Note: the PDK is modified. The flow below ran on IHP SG13G2 with a modified .lib file, in which the cells' delays, pin capacitances and power were randomly rescaled. The results are therefore not those of the original IHP SG13G2. The other PDK files (.lef, .gds, wire RC) are unchanged.

<file path="src/rtl/ber_checker_pkg.sv">
// Shared definitions for the BER checker and its PRBS9 reference generator.
// Contents: PRBS9 order/tap positions, default generator seed, FSM encoding.
package ber_checker_pkg;

    // x^9 + x^5 + 1, Fibonacci form: feedback = state[8] ^ state[4]
    localparam int             PRBS_ORDER    = 9;
    localparam int             PRBS_TAP_A    = 8;
    localparam int             PRBS_TAP_B    = 4;
    localparam logic [8:0]     PRBS_SEED_DEF = 9'h1AA;

    typedef enum logic {
        ST_SEARCH = 1'b0,
        ST_LOCKED = 1'b1
    } ber_state_t;

endpackage

</file>
<file path="src/rtl/prbs9_gen.sv">
// PRBS9 generator (x^9+x^5+1, Fibonacci). Advances one bit per enabled cycle.
// Ports:
//   clk      - clock
//   i_reset  - asynchronous reset, active-low (loads SEED)
//   i_en     - advance strobe
//   o_bit    - current output bit (state MSB)
module prbs9_gen
    import ber_checker_pkg::*;
#(
    parameter logic [PRBS_ORDER-1:0] SEED = PRBS_SEED_DEF
) (
    input  logic clk,
    input  logic i_reset,
    input  logic i_en,
    output logic o_bit
);

    logic [PRBS_ORDER-1:0] r_state;

    always_ff @(posedge clk or negedge i_reset) begin
        if (!i_reset)
            r_state <= SEED;
        else if (i_en)
            r_state <= {r_state[PRBS_ORDER-2:0], r_state[PRBS_TAP_A] ^ r_state[PRBS_TAP_B]};
    end

    assign o_bit = r_state[PRBS_ORDER-1];

endmodule

</file>
<file path="config.mk">
export PLATFORM = ihp-sg13g2
export DESIGN_NAME = prbs9_gen
export DESIGN_NICKNAME = d
export VERILOG_FILES = /design/src/rtl/ber_checker_pkg.sv /design/src/rtl/prbs9_gen.sv
export SDC_FILE = /design/constraint.sdc
export NUM_CORES = 1
export LEC_CHECK = 0
export BUFFER_PORTS_ARGS = -buffer_cell sg13g2_buf_2
export CORE_AREA = 30 30 93 96
export CTS_CLUSTER_DIAMETER = 150
export DETAILED_ROUTE_END_ITERATION = 12
export DIE_AREA = 0 0 123 126
export LIB_FILES = /design/modified/sg13g2_stdcell_typ_1p20V_25C.lib
export SYNTH_ARGS = -nofsm -noshare
export SYNTH_HDL_FRONTEND = slang
export SYNTH_SLANG_ARGS = --single-unit
</file>
<file path="constraint.sdc">
create_clock -name clk -period 1.6 [get_ports clk]
set_input_delay 0.08 -clock clk [delete_from_list [all_inputs] [get_ports clk]]
set_output_delay 0.08 -clock clk [all_outputs]
set_load 0.02 [all_outputs]
</file>
<file path="ihp-sg13g2_excerpts/config.mk">
# From ihp-sg13g2/config.mk (excerpt)
# A value set with ?= is a default, which the design's own settings replace.
export DONT_USE_CELLS += \
sg13g2_lgcp_1 \
sg13g2_sighold \
sg13g2_slgcp_1 \
sg13g2_dfrbp_2
export MIN_ROUTING_LAYER    ?= Metal2
export MAX_ROUTING_LAYER    ?= Metal5
</file>
<file path="ihp-sg13g2_excerpts/tech.lef">
# From ihp-sg13g2/lef/sg13g2_tech.lef (excerpt)
LAYER Metal1
  TYPE ROUTING ;
  DIRECTION HORIZONTAL ;
  PITCH 0.42 ;
  WIDTH 0.16 ;
END Metal1
LAYER Metal2
  TYPE ROUTING ;
  DIRECTION VERTICAL ;
  PITCH 0.48 ;
  WIDTH 0.20 ;
END Metal2
LAYER Metal3
  TYPE ROUTING ;
  DIRECTION HORIZONTAL ;
  PITCH 0.42 ;
  WIDTH 0.20 ;
END Metal3
LAYER Metal4
  TYPE ROUTING ;
  DIRECTION VERTICAL ;
  PITCH 0.48 ;
  WIDTH 0.20 ;
END Metal4
LAYER Metal5
  TYPE ROUTING ;
  DIRECTION HORIZONTAL ;
  PITCH 0.42 ;
  WIDTH 0.20 ;
END Metal5
# From ihp-sg13g2/lef/sg13g2_stdcell.lef (excerpt)
SITE CoreSite
  CLASS CORE ;
  SIZE 0.48 BY 3.78 ;
END CoreSite
</file>
<file path="ihp-sg13g2_excerpts/setRC.tcl">
# From ihp-sg13g2/setRC.tcl (excerpt)
# Resistance in kohm and capacitance in pF, per um of wire. Final timing uses extracted values instead.
set_layer_rc -layer Metal2 -resistance 2.53519E-03 -capacitance 1.69121E-04
set_layer_rc -layer Metal3 -resistance 1.54329E-03 -capacitance 1.82832E-04
set_layer_rc -layer Metal4 -resistance 6.31424E-04 -capacitance 1.66454E-04
set_layer_rc -layer Metal5 -resistance 6.84051E-04 -capacitance 8.57431E-05
set_wire_rc -signal -resistance 2.07259E-03 -capacitance 1.73072E-04
set_wire_rc -clock -resistance 2.48603E-03 -capacitance 1.44812E-04
</file>
<file path="ihp-sg13g2_excerpts/modified/cells.lib">
/* modified .lib: these are not the original PDK's values */
/* Excerpt of the modified library that the flow read. It holds, for a selection of cell families,
   the type with the most instances after synthesis (run 1). It also covers part of the worst setup
   path after synthesis (run 1). Delay tables are given for some arcs of that path, cut to the rows
   and columns near its slews and loads. Where several tables fit an arc's edges, the slowest sets
   its delay; tables that set no delay on this path are left out. Further tables are examples, with
   their first few index points only. Everything else is left out. */
/* /design/modified/sg13g2_stdcell_typ_1p20V_25C.lib (modified) */
library (sg13g2_stdcell_typ_1p20V_25C) {
  delay_model : table_lookup;
  capacitive_load_unit (1,pf);
  leakage_power_unit : "1pW";
  time_unit : "1ns";
  voltage_unit : "1V";
  nom_voltage : 1.2;
  power_lut_template (POWER_7x7ds1) {
    variable_1 : input_transition_time;
    variable_2 : total_output_net_capacitance;
  }
  lu_table_template (TIMING_DELAY_7x7ds1) {
    variable_1 : input_net_transition;
    variable_2 : total_output_net_capacitance;
  }
  power_lut_template (passive_POWER_7x1ds1) {
    variable_1 : input_transition_time;
  }
  cell (sg13g2_a21oi_1) {
    area : 9.072;
    cell_leakage_power : 212.927;
    pin (Y) {
      direction : "output";
      function : "!((A1*A2)+B1)";
      timing () {
        related_pin : "A1";
        timing_sense : negative_unate;
        timing_type : combinational;
        cell_rise (TIMING_DELAY_7x7ds1) {
          index_1 ("0.0186, 0.0966");
          index_2 ("0.001, 0.0234");
          values ( \
            "0.0558231, 0.212657", \
            "0.0864509, 0.251283" \
          );
        }
      }
    }
    pin (A1) {
      direction : "input";
      capacitance : 0.00319476;
    }
    pin (A2) {
      direction : "input";
      capacitance : 0.00323246;
    }
    pin (B1) {
      direction : "input";
      capacitance : 0.00305099;
    }
  }
  cell (sg13g2_buf_16) {
    area : 45.36;
    cell_leakage_power : 2272.04;
    pin (X) {
      direction : "output";
      function : "A";
      timing () {
        related_pin : "A";
        timing_sense : positive_unate;
        timing_type : combinational;
        cell_rise (TIMING_DELAY_7x7ds1) {
          index_1 ("0.0186, 0.0966, 0.174");
          index_2 ("0.001, 0.3744");
          values ( \
            "0.0985065, 0.228698", \
            "0.164754, 0.297046", \
            "0.207726, 0.343566" \
          );
        }
      }
      internal_power () {
        related_pin : "A";
        rise_power (POWER_7x7ds1) {
          index_1 ("0.0186, 0.0966, 0.174");
          index_2 ("0.001, 0.3744, 0.624");
          values ( \
            "0.0615279, 0.0684703, 0.0689331", \
            "0.0605604, 0.065379, 0.0669782", \
            "0.061546, 0.064323, 0.0648017" \
          );
        }
      }
    }
    pin (A) {
      direction : "input";
      capacitance : 0.0160269;
    }
  }
  cell (sg13g2_dfrbpq_1) {
    area : 48.9888;
    cell_leakage_power : 638.145;
    pin (Q) {
      direction : "output";
      function : "IQ";
      timing () {
        related_pin : "CLK";
        timing_sense : non_unate;
        timing_type : rising_edge;
        cell_fall (TIMING_DELAY_7x7ds1) {
          index_1 ("0.0186, 0.0966, 0.174");
          index_2 ("0.001, 0.0234, 0.039");
          values ( \
            "0.229885, 0.311586, 0.363159", \
            "0.285922, 0.367811, 0.419588", \
            "0.323594, 0.405439, 0.45716" \
          );
        }
      }
    }
    pin (CLK) {
      direction : "input";
      capacitance : 0.00227114;
      internal_power () {
        rise_power (passive_POWER_7x1ds1) {
          index_1 ("0.0186, 0.0966");
          values ( \
            "0.00706995, 0.00682272" \
          );
        }
      }
    }
    pin (D) {
      direction : "input";
      capacitance : 0.00116409;
    }
    pin (RESET_B) {
      direction : "input";
      capacitance : 0.00417106;
    }
    ff (IQ,IQN) {
      clear : "RESET_B'";
      clocked_on : "CLK";
      next_state : "D";
    }
  }
  cell (sg13g2_inv_1) {
    area : 5.4432;
    cell_leakage_power : 75.6038;
    pin (Y) {
      direction : "output";
      function : "!(A)";
      timing () {
        related_pin : "A";
        timing_sense : negative_unate;
        timing_type : combinational;
        cell_rise (TIMING_DELAY_7x7ds1) {
          index_1 ("0.0186, 0.0966, 0.174");
          index_2 ("0.001, 0.0234");
          values ( \
            "0.0213873, 0.0882928", \
            "0.0414267, 0.132474", \
            "0.0514377, 0.167471" \
          );
        }
      }
    }
    pin (A) {
      direction : "input";
      capacitance : 0.0029248;
    }
  }
  cell (sg13g2_mux2_1) {
    area : 18.144;
    cell_leakage_power : 359.655;
    pin (X) {
      direction : "output";
      function : "(!S*A0)+(S*A1)";
      timing () {
        related_pin : "A1";
        timing_sense : positive_unate;
        timing_type : combinational;
        cell_fall (TIMING_DELAY_7x7ds1) {
          index_1 ("0.0186, 0.0966, 0.174");
          index_2 ("0.001, 0.0234");
          values ( \
            "0.104753, 0.185509", \
            "0.138969, 0.220792", \
            "0.164915, 0.249033" \
          );
        }
      }
      internal_power () {
        related_pin : "S";
        rise_power (POWER_7x7ds1) {
          index_1 ("0.0186, 0.0966, 0.174");
          index_2 ("0.001, 0.0234, 0.039");
          values ( \
            "0.00753372, 0.00784962, 0.00787244", \
            "0.00745791, 0.00775779, 0.00780626", \
            "0.00743201, 0.00767313, 0.00772425" \
          );
        }
      }
    }
    pin (A0) {
      direction : "input";
      capacitance : 0.00289177;
    }
    pin (A1) {
      direction : "input";
      capacitance : 0.00299999;
    }
    pin (S) {
      direction : "input";
      capacitance : 0.00525232;
    }
  }
  cell (sg13g2_nand2_1) {
    area : 7.2576;
    cell_leakage_power : 119.431;
    pin (Y) {
      direction : "output";
      function : "!(A*B)";
      timing () {
        related_pin : "A";
        timing_sense : negative_unate;
        timing_type : combinational;
        cell_rise (TIMING_DELAY_7x7ds1) {
          index_1 ("0.0186, 0.0966, 0.174");
          index_2 ("0.001, 0.0234, 0.039");
          values ( \
            "0.0356673, 0.136371, 0.204251", \
            "0.0686178, 0.203335, 0.273637", \
            "0.0850615, 0.256394, 0.335091" \
          );
        }
      }
    }
    pin (A) {
      direction : "input";
      capacitance : 0.0031168;
    }
    pin (B) {
      direction : "input";
      capacitance : 0.00321637;
    }
  }
  cell (sg13g2_nor2_1) {
    area : 7.2576;
    cell_leakage_power : 91.2159;
    pin (Y) {
      direction : "output";
      function : "!(A+B)";
      timing () {
        related_pin : "A";
        timing_sense : negative_unate;
        timing_type : combinational;
        cell_rise (TIMING_DELAY_7x7ds1) {
          index_1 ("0.0186, 0.0966");
          index_2 ("0.001, 0.0234");
          values ( \
            "0.0549517, 0.226521", \
            "0.0859499, 0.267292" \
          );
        }
      }
    }
    pin (A) {
      direction : "input";
      capacitance : 0.00307109;
    }
    pin (B) {
      direction : "input";
      capacitance : 0.00294825;
    }
  }
  cell (sg13g2_o21ai_1) {
    area : 9.072;
    cell_leakage_power : 117.775;
    pin (Y) {
      direction : "output";
      function : "!((A1+A2)*B1)";
      timing () {
        related_pin : "A1";
        timing_sense : negative_unate;
        timing_type : combinational;
        cell_rise (TIMING_DELAY_7x7ds1) {
          index_1 ("0.0186, 0.0966, 0.174");
          index_2 ("0.001, 0.0234, 0.039");
          values ( \
            "0.0949149, 0.31755, 0.469997", \
            "0.135395, 0.363565, 0.516414", \
            "0.161715, 0.402946, 0.556355" \
          );
        }
      }
    }
    pin (A1) {
      direction : "input";
      capacitance : 0.00269724;
    }
    pin (A2) {
      direction : "input";
      capacitance : 0.00267248;
    }
    pin (B1) {
      direction : "input";
      capacitance : 0.0025677;
    }
  }
  cell (sg13g2_xnor2_1) {
    area : 14.5152;
    cell_leakage_power : 216.191;
    pin (Y) {
      direction : "output";
      function : "!(A^B)";
      timing () {
        related_pin : "B";
        timing_sense : positive_unate;
        timing_type : combinational;
        when : "A";
        cell_fall (TIMING_DELAY_7x7ds1) {
          index_1 ("0.0186, 0.0966");
          index_2 ("0.001, 0.0234, 0.039");
          values ( \
            "0.121578, 0.275791, 0.383312", \
            "0.175689, 0.333979, 0.441872" \
          );
        }
      }
    }
    pin (A) {
      direction : "input";
      capacitance : 0.0047223;
    }
    pin (B) {
      direction : "input";
      capacitance : 0.00427418;
    }
  }
}
</file>
The following results are with the modified .lib, not the original.
Yosys cells after proc, flatten, opt, wreduce, memory -nomap -nowiden
Cells that the tools add are included.
Word-level totals
  bits in registers: 9
  input bits: 3
  output and inout bits: 1
  logic and storage cells: 2
Operators by class
  bitwise operators: 1
Operators by type and width (count)
  1-bit bitwise XOR: 1

Depth between registers and ports, before layout
Gate-level depths: netlist (run 1).
  word-level depth: 1
  mapped depth: 3
  depth with buffers taken out: 2

Worst setup path after synthesis (run 1)
Ideal clock, no wire load.
  path type: register -> register
  from: register r_state[4]
  to: register r_state[0]
  library setup time: 0.183 ns
  data arrival time: 0.544 ns
  required time: 1.417 ns
  setup slack: 0.873 ns
  stages on the path, launching flop included: 3
  path buffers: 0
  period minus slack after synthesis: 0.727 ns
  path through: dfrbpq_1 -> xnor2_1 -> mux2_1
On the way
  cells in the longest elaborated chain, start to end: 1
Ends and longest elaborated chain
  from (decl): RTL line prbs9_gen.sv:18  | logic [PRBS_ORDER-1:0] r_state;
  from (signal assigned): RTL line prbs9_gen.sv:24  | r_state <= {r_state[PRBS_ORDER-2:0], r_state[PRBS_TAP_A] ^ r_state[PRBS_TAP_B]};
  1-bit bitwise XOR: RTL line prbs9_gen.sv:24
Every way passes these cells.
A chain may end at the register's enable or synchronous reset.

Final worst setup path (run 1)
  from: register r_state[8]
  to: output o_bit
RTL lines
  to (decl): RTL line prbs9_gen.sv:15  | output logic o_bit
No word-level cell between the ends.

Cells and area after synthesis (run 1), for the excerpt's cell types
Cells by type
  dfrbpq_1: count 9, area 440.9 um^2
  mux2_1: count 4, area 72.6 um^2
  a21oi_1: count 4, area 36.3 um^2
  nor2_1: count 4, area 29.0 um^2
  inv_1: count 4, area 21.8 um^2
  buf_16: count 1, area 45.4 um^2
  xnor2_1: count 1, area 14.5 um^2
  o21ai_1: count 1, area 9.1 um^2
  nand2_1: count 1, area 7.3 um^2
  total: count 29, area 676.8 um^2

Worst setup path after synthesis (run 1), arc by arc
Ideal clock, no wire load.
Start of the path
  path type: register -> register
  clock arrival at the launching flip-flop: 0.0000 ns
Arc by arc
  dfrbpq_1: timing arc CLK to Q, edge in and out rise to fall, input slew 0.0000 ns, fanout 3, output load 0.0103 pF, arc delay 0.2505 ns
  xnor2_1: timing arc B to Y, edge in and out fall to fall, input slew 0.0614 ns, fanout 1, output load 0.0030 pF, arc delay 0.1650 ns
  mux2_1: timing arc A1 to X, edge in and out fall to fall, input slew 0.0713 ns, fanout 1, output load 0.0012 pF, arc delay 0.1285 ns
End of the path
  data arrival time: 0.5440 ns
  required time: 1.4172 ns
  setup slack: 0.8732 ns

The following results are with the modified .lib, not the original.
==> summary.txt, run 1 <==
Run status
  – Status: complete, no violations

Cells and area
  – Max FFs per register: 9
  – P&R area growth vs syn: 4.83%
  – Top Registers: r_state: 9 flops
  – Most flop-heavy register: r_state
  – Antenna Cells: 0
  – Share of layout cells above drive strength 1: 0.189
  – Most frequent cells in the layout: dfrbpq_1 (9), buf_2 (7)
  – Commonest non-fill, non-tap cell in the layout: dfrbpq_1
  – Nets: 41
  – Post-route cell area: 709 µm²
  – Core Util, Final: 0.177

Clock network
  – Clock sink count: 9
  – Hold buffers post-CTS: 0
  – Cts bufs inserted: 3
  – Max Buffers Root-to-Sink: 2
  – H-tree levels: 1
  – Post-cts resize count: 0
  – Setup Buffers After CTS: 0
  – Worst-skew pair later-pin latency: 0.29 ns
  – TritonCTS clock tree: built
  – CTS root buf: buf_2
  – Clock-pin transition on the worst setup and hold timing paths: 0.08 ns

STA
  – Clock Skew: 0.00182 ns
  – Slew Viols, Final: 0
  – Max-fanout violation count: 0
  – Setup TNS: 0 ns
  – Fin crit share: 0.570
  – Final hold violation count: 0
  – Hold WS: 0.0458 ns
  – Slew @ Worst Pin: 0.316 ns
  – Final Setup Violations: 0
  – Worst slew margin: 0.874
  – Minimum clock period: 0.913 ns
  – Fmax: 1.10 GHz
  – Unrepaired setup endpoints after global routing: no

Die
  – Tapcells: 0
  – Die width: 123 µm
  – IO Count: 4
  – Initial Util: 0.169
  – Rows: 17
  – Chip Height: 126 µm
  – Die ar.: 15500 µm²
  – Core ar.: 4010 µm²

Detailed routing
  – Vias: 193
  – Final ANT Viol Nets: 0
  – Routed WL per cell: 20.4 µm
  – 1st-pass router iterations: 2
  – DRT Wirelength: 754 µm
  – DR iter-0 viols: 12
  – DRC viols: 0
  – Avg Vias per Cell: 5.22

Place
  – GP Congestion: 0.466
  – Post-DP Area: 673 µm²
  – Port bufs: 3
  – Post-DP HPWL: 590 µm

Global route
  – GRT Total Usage: 0.00844
  – Gr ovfl total: 0
  – Largest net degree at the start of global routing: 9
  – Vias in the first global route: 199
  – Initial antenna violation count: 0
  – First-pass GRT wire length: 1230 µm

Power and ir drop
  – Pwr Density: 591 nW/µm²
  – Pwr Total: 0.419 mW
  – Peak supply drop: 1060 µV
  – Leakage: 223 nW

Setup path
  – CP Capture Type: output pin
  – Crit path DAT: 0.83 ns
  – Worst R2R Path Depth: 2
  – FF-to-FF Start: r_state[4]
  – R2R setup slack: 0.81 ns
  – Reg2reg end: r_state[0]
  – WP data required: 1.52 ns
  – Top fanout value on the critical path: 2
  – Setup CP Type: flop to output pin
  – Critical path launch point type: flop
  – Crit. Startpoint: r_state[8]

Yosys
  – Syn avg cell area: 23.3 µm²
  – Distinct cells, synth: 9
  – #FFs+latches synth: 9
  – Mapped Area: 677 µm²
  – Sequential-to-total area share from yosys stat: 0.651
  – Ys Warns: 1
  – Syn Nets: 32
  – Cell count after synthesis: 29

Min path
  – Worst Hold Class: input pin to asynchronous set/reset pin

Run
  – Maxcap violations: 0
cells in the mapped netlist:
cell / count / area (µm²)
xnor2_1: 1 / 14.5
mux2_1: 4 / 72.6
dfrbpq_1: 9 / 441
nand2_1: 1 / 7.26
buf_16: 1 / 45.4
inv_1: 4 / 21.8
o21ai_1: 1 / 9.07
a21oi_1: 4 / 36.3
nor2_1: 4 / 29.0
power by group:
group,switching [mW],internal [mW]
clock network,0.0412,0.0407
registers,0.0249,0.254
logic,0.0260,0.0316
metrics by stage:
step | std cells | worst slack [ns]
detailed placement | 33 | 0.617
floorplan | 29 | 0.873
finish | 37 | 0.687
CTS | 37 | 0.655
global placement | 33 | 0.633
global route | 37 | 0.591
cells by family after synthesis:
| family | after synthesis | synth area share |
|---|---|---|
| flops | 9 | 0.651 |
| compound gates | 5 | 0.0670 |
| buf+inv | 5 | 0.0992 |
| xor+xnor | 1 | 0.0214 |
| simple gates | 5 | 0.0536 |
| mux | 4 | 0.107 |
metal layers:
metal | vias up | routed length [µm] | global-route usage
Metal5 | - | 0 | 0
Metal4 | 0 | 0 | 0
Metal3 | 0 | 390 | 0.0176
Metal1 | 115 | - | -
Metal2 | 78 | 363 | 0.0158
worst max path at each step:
| stage | to | slack [ns] | cells past startpoint |
|---|---|---|---|
| 5_1_grt | o_bit | 0.59 | 2 |
| 6_report | o_bit | 0.69 | 2 |
| 4_1_cts | o_bit | 0.66 | 2 |
| 3_5_place_dp | r_state[4] | 0.62 | 3 |
| 3_3_place_gp | r_state[2] | 0.63 | 3 |
| 2_1_floorplan | r_state[0] | 0.87 | 2 |
layout make-up:
class | count | area (µm²)
inverter | 4 | 21.8
multi-input combinational | 15 | 169
clock buffer | 4 | 36.3
sequential | 9 | 441
fill | 293 | 3300
timing repair buffer | 5 | 41.7
worst max-delay path: stages, from the launching register on:
cell      delay (ns)
dfrbpq_1        0.32
inv_1           0.05
buf_2           0.17
No activity file was read; power rests on OpenSTA's default activity.
==> inputs of run 2 (changes only) <==
- clock period: 1.6 -> 0.8 ns (I/O delays scaled with it)
The following results are with the modified .lib, not the original.
==> run 2 against run 1 <==
  * The flow now finishes with violations (negative setup slack)
  * Clock power increased by 100%
  * Design area increased by 13%
  * Die area unchanged
  * Critical endpoint unchanged
  * Largest cell class unchanged
  * Cell count increased by 14%
  * Worst setup slack got worse by 0.72 ns
  * Global-route usage increased by 0.10 points
==> summary.txt, run 2 (synthesis gave the netlist of run 1 again) <==
Run status
  – Status: finished with violations
  – Failing checks: negative setup slack

Place
  – Port bufs: 3 (unchanged)
  – GP Congestion: 0.467 (+0.19%)
  – Dpl cells: 36 (+9.1%)
  – Post-DP HPWL: 664 µm (+13%)
  – DP Worst Slack: 0.00932 ns (-0.608 ns)
  – Post-DP Area: 728 µm² (+8.1%)

Clock network
  – Cts bufs inserted: 3 (unchanged)
  – Hold buffers post-CTS: 0 (unchanged)
  – Clock-pin transition on the worst setup and hold timing paths: 0.09 ns (about the same)
  – Clock sink count: 9 (unchanged)
  – Worst-skew pair later-pin latency: 0.29 ns (about the same)
  – H-tree levels: 1 (unchanged)
  – CTS root buf: buf_2
  – Max Buffers Root-to-Sink: 2 (unchanged)
  – TritonCTS clock tree: built

Detailed routing
  – Avg Vias per Cell: 5.26 (+0.88%)
  – Routed WL per cell: 20.8 µm (+2.2%)
  – 1st-pass router iterations: 3 (+1)
  – Vias: 221 (+15%)
  – DRT Wirelength: 875 µm (+16%)
  – DRC viols: 0 (unchanged)
  – DR iter-0 viols: 12 (unchanged)
  – Final ANT Viol Nets: 0 (unchanged)

Die
  – Core ar.: 4010 µm² (unchanged)
  – Initial Util: 0.169 (unchanged)
  – Die width: 123 µm (unchanged)
  – IO Count: 4 (unchanged)
  – Chip Height: 126 µm (unchanged)
  – Die ar.: 15500 µm² (unchanged)
  – Rows: 17 (unchanged)
  – Tapcells: 0 (unchanged)

Global route
  – Initial antenna violation count: 0 (unchanged)
  – Vias in the first global route: 254 (+28%)
  – First-pass GRT wire length: 1500 µm (+22%)
  – GRT Total Usage: 0.00947 (+0.00103)
  – Largest net degree at the start of global routing: 9 (unchanged)
  – Gr ovfl total: 0 (unchanged)

Run
  – Maxcap violations: 0 (unchanged)

Cells and area
  – Multi-input gate area: 169 µm² (unchanged)
  – Register area: 445 µm² (+0.82%)
  – Share of layout cells above drive strength 1: 0.286 (+0.0965)
  – Most flop-heavy register: r_state
  – Commonest non-fill, non-tap cell in the layout: dfrbpq_1
  – P&R area growth vs syn: 18.0%
  – Post-route cell area: 798 µm² (+13%)
  – Max FFs per register: 9 (unchanged)
  – Non-filler cells, final: 42 (+14%)
  – Most frequent cells in the layout: dfrbpq_1 (7), buf_2 (6), buf_1 (5)
  – Antenna Cells: 0 (unchanged)
  – Top Registers: r_state: 9 flops
  – Nets: 46 (+12%)
  – # fillers: 285 (-2.7%)

Power and ir drop
  – Int Pwr: 0.686 mW (+110%)
  – Gate power share: 0.180 (+0.043)
  – Switching pwr: 0.204 mW (+120%)
  – Pwr Total: 0.890 mW (+110%)
  – Peak supply drop: 1630 µV (+53%)
  – Leakage: 222 nW (-0.52%)
  – Pwr Density: 1110 nW/µm² (+89%)
  – Switching share of power: 0.229 (+0.00892)
  – Seq pwr share: 0.631 (-0.035)
  – Clock power frac: 0.188 (-0.008)

STA
  – Worst slew margin: 0.954 (+0.0796)
  – Unrepaired setup endpoints after global routing: yes
  – Max-fanout violation count: 0 (unchanged)
  – Slew @ Worst Pin: 0.116 ns (-0.200 ns)
  – Setup TNS: -0.0303 ns (-0.0303 ns)
  – Clock Skew: 0.00649 ns (+0.00467 ns)
  – Fin crit share: 1.04
  – Slew Viols, Final: 0 (unchanged)
  – Fmax: 1.20 GHz
  – Minimum clock period: 0.830 ns
  – Final hold violation count: 0 (unchanged)
  – Final WS setup: -0.0303 ns (-0.718 ns)
  – Final Setup Violations: 1 (+1)

Setup path
  – Critical path launch point type: flop
  – Critical Path Max Stage Delay: 0.33 ns (about the same)
  – Top fanout value on the critical path: 2 (unchanged)
  – Setup CP Type: flop to output pin
  – FF-to-FF Start: r_state[8]
  – Crit path DAT: 0.79 ns (-0.04 ns)
  – CP Capture Type: output pin
  – Slowest-stage cell, CP: dfrbpq_2
  – CP Buf/Inv Count: 2 (unchanged)
  – Reg2reg end: r_state[8]
  – Delay-heaviest family, CP: flip-flops
  – Crit path depth: 2 (unchanged)
  – Worst R2R Path Depth: 3 (+1)
  – Worst-path cell chain: inv_2 -> buf_8
  – WP data required: 0.76 ns (-0.76 ns)
  – R2R setup slack: 0.01 ns (-0.80 ns)

Min path
  – Worst Hold Class: input pin to asynchronous set/reset pin
[run 2: metal layers]
layer	wire, µm	track usage	vias to the layer above
Metal5	0	0	-
Metal4	0	0	0
Metal3	416	0.0182	0
Metal2	459	0.0197	95
Metal1	-	-	126
[run 2: worst max path at each step]
| stage | start | endpoint |
|---|---|---|
| floorplan | r_state[4] | r_state[0] |
| global placement | i_en | r_state[0] |
| detailed placement | r_state[4] | r_state[0] |
| CTS | r_state[8] | o_bit |
| global route | r_state[8] | o_bit |
| finish | r_state[8] | o_bit |
[run 2: layout make-up]
type / count / area share
flip-flops and latches: 9 / 0.557
multi-input cells: 15 / 0.211
repair buffers: 10 / 0.157
clock buffers: 4 / 0.0455
inverters: 4 / 0.0295
[run 2: worst register-to-register path: cells and delay by family, from the launching register on]
family | cells | stage delay, ns
buffers and inverters | 2 | 0.15
AO/OA/AOI/OAI | 1 | 0.11
flip-flops | 1 | 0.33
[run 2: power groups by stage]
| stage | registers (mW) | clock network (mW) | logic [mW] |
|---|---|---|---|
| floorplan | 0.555 | 0 | 0.0958 |
| global placement | 0.569 | 0 | 0.127 |
| detailed placement | 0.570 | 0 | 0.132 |
| CTS | 0.565 | 0.176 | 0.152 |
| global route | 0.573 | 0.203 | 0.185 |
| finish | 0.562 | 0.168 | 0.160 |
[run 2: timing repair]
item                                   in CTS  in global routing
setup endpoints to repair                   2                  3
endpoints found under the hold margin       0                  0
resized for setup                           3                  1
pin swaps                                   1                  1
setup buffers                               1                  1
[run 2: metrics by stage]
step            util  hold slack, ns
6_report       0.199          0.0346
5_1_grt        0.199         0.00117
4_1_cts        0.197          0.0293
3_5_place_dp   0.181           0.348
3_3_place_gp   0.181           0.340
2_1_floorplan      -           0.185
==> inputs of run 3 (changes only) <==
--- a/config.mk
+++ b/config.mk
@@ -8,2 +8,4 @@
 export BUFFER_PORTS_ARGS = -buffer_cell sg13g2_buf_2
+export CELL_PAD_IN_SITES_DETAIL_PLACEMENT = 1
+export CELL_PAD_IN_SITES_GLOBAL_PLACEMENT = 1
 export CORE_AREA = 30 30 93 96
@@ -13,2 +15,3 @@
 export LIB_FILES = /design/modified/sg13g2_stdcell_typ_1p20V_25C.lib
+export PLACE_DENSITY_LB_ADDON = 0.1
 export SYNTH_ARGS = -nofsm -noshare
--- a/constraint.sdc
+++ b/constraint.sdc
@@ -3,2 +3,2 @@
 set_output_delay 0.04 -clock clk [all_outputs]
-set_load 0.02 [all_outputs]
+set_load 0.05 [all_outputs]
The following results are with the modified .lib, not the original.
==> run 3 against run 2 <==
  * Clock-buffer cell count did not move
  * Register-to-register slack got worse by 0.02 ns
  * Combinational power rose by 18%
  * Critical path type unchanged
  * The flow still finishes with violations (negative setup slack)
  * Clock skew fell by 0.0031 ns
  * Worst setup slack got worse by 0.022 ns
  * Sequential power rose by 1%
  * First-iteration DRC count rose by 8.3%
  * Sequential share of layout area fell by 0.25 points
==> summary.txt, run 3 (synthesis gave the netlist of run 1 again) <==
Run status
  – Status: finished with violations
  – Failing checks: negative setup slack

Setup path
  – Worst-path cell chain: inv_4 -> buf_16
  – CP Capture Type: output pin
  – Crit. Startpoint: r_state[8]
  – Critical Path Max Stage Delay: 0.34 ns (about the same)
  – WP data required: 0.76 ns (about the same)
  – Crit path DAT: 0.81 ns (+0.02 ns)
  – Critical path launch point type: flop
  – Setup CP Type: flop to output pin
  – Top fanout value on the critical path: 2 (unchanged)
  – Slowest-stage cell, CP: dfrbpq_2
  – Delay-heaviest family, CP: flip-flops
  – Crit path depth: 2 (unchanged)
  – FF-to-FF Start: r_state[8]
  – Worst R2R Path Depth: 2 (-1)
  – CP Buf/Inv Count: 2 (unchanged)

Power and ir drop
  – Peak supply drop: 2740 µV (+68%)
  – Leakage: 217 nW (-2.0%)
  – Pwr Total: 0.925 mW (+3.9%)
  – Pwr Density: 1150 nW/µm² (+3.4%)

STA
  – Final hold violation count: 0 (unchanged)
  – Minimum clock period: 0.852 ns (+0.0222 ns)
  – Unrepaired setup endpoints after global routing: yes
  – Fmax: 1.17 GHz (-2.6%)
  – Final Setup Violations: 3 (+2)
  – Max-fanout violation count: 0 (unchanged)
  – Slew Viols, Final: 0 (unchanged)
  – Worst slew margin: 0.946 (-0.00767)
  – Fin crit share: 1.07 (+0.0277)
  – Final WS setup: -0.0525 ns (-0.0222 ns)
  – Slew @ Worst Pin: 0.136 ns (+0.0192 ns)
  – Clock Skew: 0.00344 ns (-0.00305 ns)

Min path
  – Worst Hold Class: input pin to flop
  – Hold_sp: i_en
  – WHS Path Cells: 2

Die
  – Core ar.: 4010 µm² (unchanged)
  – Tapcells: 0 (unchanged)
  – Die ar.: 15500 µm² (unchanged)
  – IO Count: 4 (unchanged)
  – Rows: 17 (unchanged)
  – Chip Height: 126 µm (unchanged)
  – Die width: 123 µm (unchanged)
  – Initial Util: 0.169 (unchanged)

Global route
  – Vias in the first global route: 250 (-1.6%)
  – Initial antenna violation count: 0 (unchanged)
  – First-pass GRT wire length: 1660 µm (+11%)
  – Largest net degree at the start of global routing: 9 (unchanged)
  – Gr ovfl total: 0 (unchanged)
  – GRT Total Usage: 0.0109 (+0.00142)

Cells and area
  – Most frequent cells in the layout: dfrbpq_1 (7), buf_2 (6), nor2_1 (4), a21oi_1 (4), mux2_1 (4)
  – P&R area growth vs syn: 18.5%
  – Commonest non-fill, non-tap cell in the layout: dfrbpq_1
  – Nets: 43 (-6.5%)
  – Top Registers: r_state: 9 flops
  – Share of layout cells above drive strength 1: 0.308 (+0.0220)
  – Core Util, Final: 0.200 (+0.000905)
  – Antenna Cells: 0 (unchanged)
  – Max FFs per register: 9 (unchanged)
  – Most flop-heavy register: r_state

Clock network
  – Hold buffers post-CTS: 0 (unchanged)
  – H-tree levels: 1 (unchanged)
  – Cts bufs inserted: 3 (unchanged)
  – Max Buffers Root-to-Sink: 2 (unchanged)
  – CTS root buf: buf_2
  – Clock sink count: 9 (unchanged)
  – Clock-pin transition on the worst setup and hold timing paths: 0.09 ns (about the same)
  – TritonCTS clock tree: built
  – Worst-skew pair later-pin latency: 0.28 ns (about the same)

Detailed routing
  – DRC viols: 0 (unchanged)
  – Wl on Metal2: 494 µm (+7.6%)
  – DR iter-0 viols: 13 (+1)
  – Routed WL per cell: 25.7 µm (+23%)
  – DRT Wirelength: 1000 µm (+15%)
  – 1st-pass router iterations: 2 (-1)
  – Metal4 wire len: 0 µm (unchanged)
  – Metal3 routed WL: 507 µm (+22%)
  – Avg Vias per Cell: 5.67 (+7.7%)
  – Vias: 221 (unchanged)
  – Final ANT Viol Nets: 0 (unchanged)

Run
  – Maxcap violations: 0 (unchanged)

Place
  – Port bufs: 3 (unchanged)
  – Post-DP HPWL: 786 µm (+18%)
  – GP Congestion: 0.459 (-1.6%)
-- run 3: cell count changes in the layout (fill, tap and decap cells not counted) --
cell | before | now
buf_1 | 5 | 2
buf_16 | 0 | 1
buf_8 | 3 | 2
inv_2 | 1 | 0
inv_4 | 0 | 1
-- run 3: through the flow --
step           instances  hold WS [ns]  TNS [ns]  instance area (µm²)  setup WS, ns
6_report              39         0.105   -0.0665                  802       -0.0525
5_1_grt               39        0.0742    -0.243                  802        -0.128
4_1_cts               38        0.0959   -0.0992                  793       -0.0677
3_5_place_dp          34         0.394         0                  713       0.00712
3_3_place_gp          34         0.396         0                  713        0.0160
2_1_floorplan         29         0.185         0                  677       0.00901
-- run 3: cell type report --
class / count / area [µm²]
multi-input cells: 15 / 169
repair buffers: 7 / 125
clock buffers: 4 / 36.3
fillers: 299 / 3210
inverters: 4 / 27.2
flip-flops and latches: 9 / 445
-- run 3: where the power goes --
part	internal (mW)	total (mW)	switching (mW)
clock	0.0816	0.166	0.0846
combinational	0.106	0.189	0.0834
sequential	0.512	0.569	0.0569
-- run 3: final timing paths --
check,end,slack [ns]
worst max-delay path,o_bit,-0.05
worst min-delay path,r_state[2],0.10
worst max register to register,r_state[0],-0.01
worst min register to register,r_state[3],0.43
max in group asynchronous,r_state[6],0.49
min in group asynchronous,r_state[7],0.12
-- run 3: repair_timing --
| action | in CTS | in global routing |
|---|---|---|
| pin swaps | 0 | 2 |
| endpoints found under the hold margin | 0 | 0 |
| setup buffers | 0 | 1 |
| setup endpoints to repair | 2 | 2 |
| gates resized for setup | 6 | 1 |
-- run 3: per-layer routing --
| metal | GRT usage | vias up | part of all wire |
|---|---|---|---|
| Metal5 | 0 | - | 0 |
| Metal4 | 0 | 0 | 0 |
| Metal3 | 0.0191 | 0 | 0.51 |
| Metal2 | 0.0251 | 101 | 0.49 |
| Metal1 | - | 120 | - |
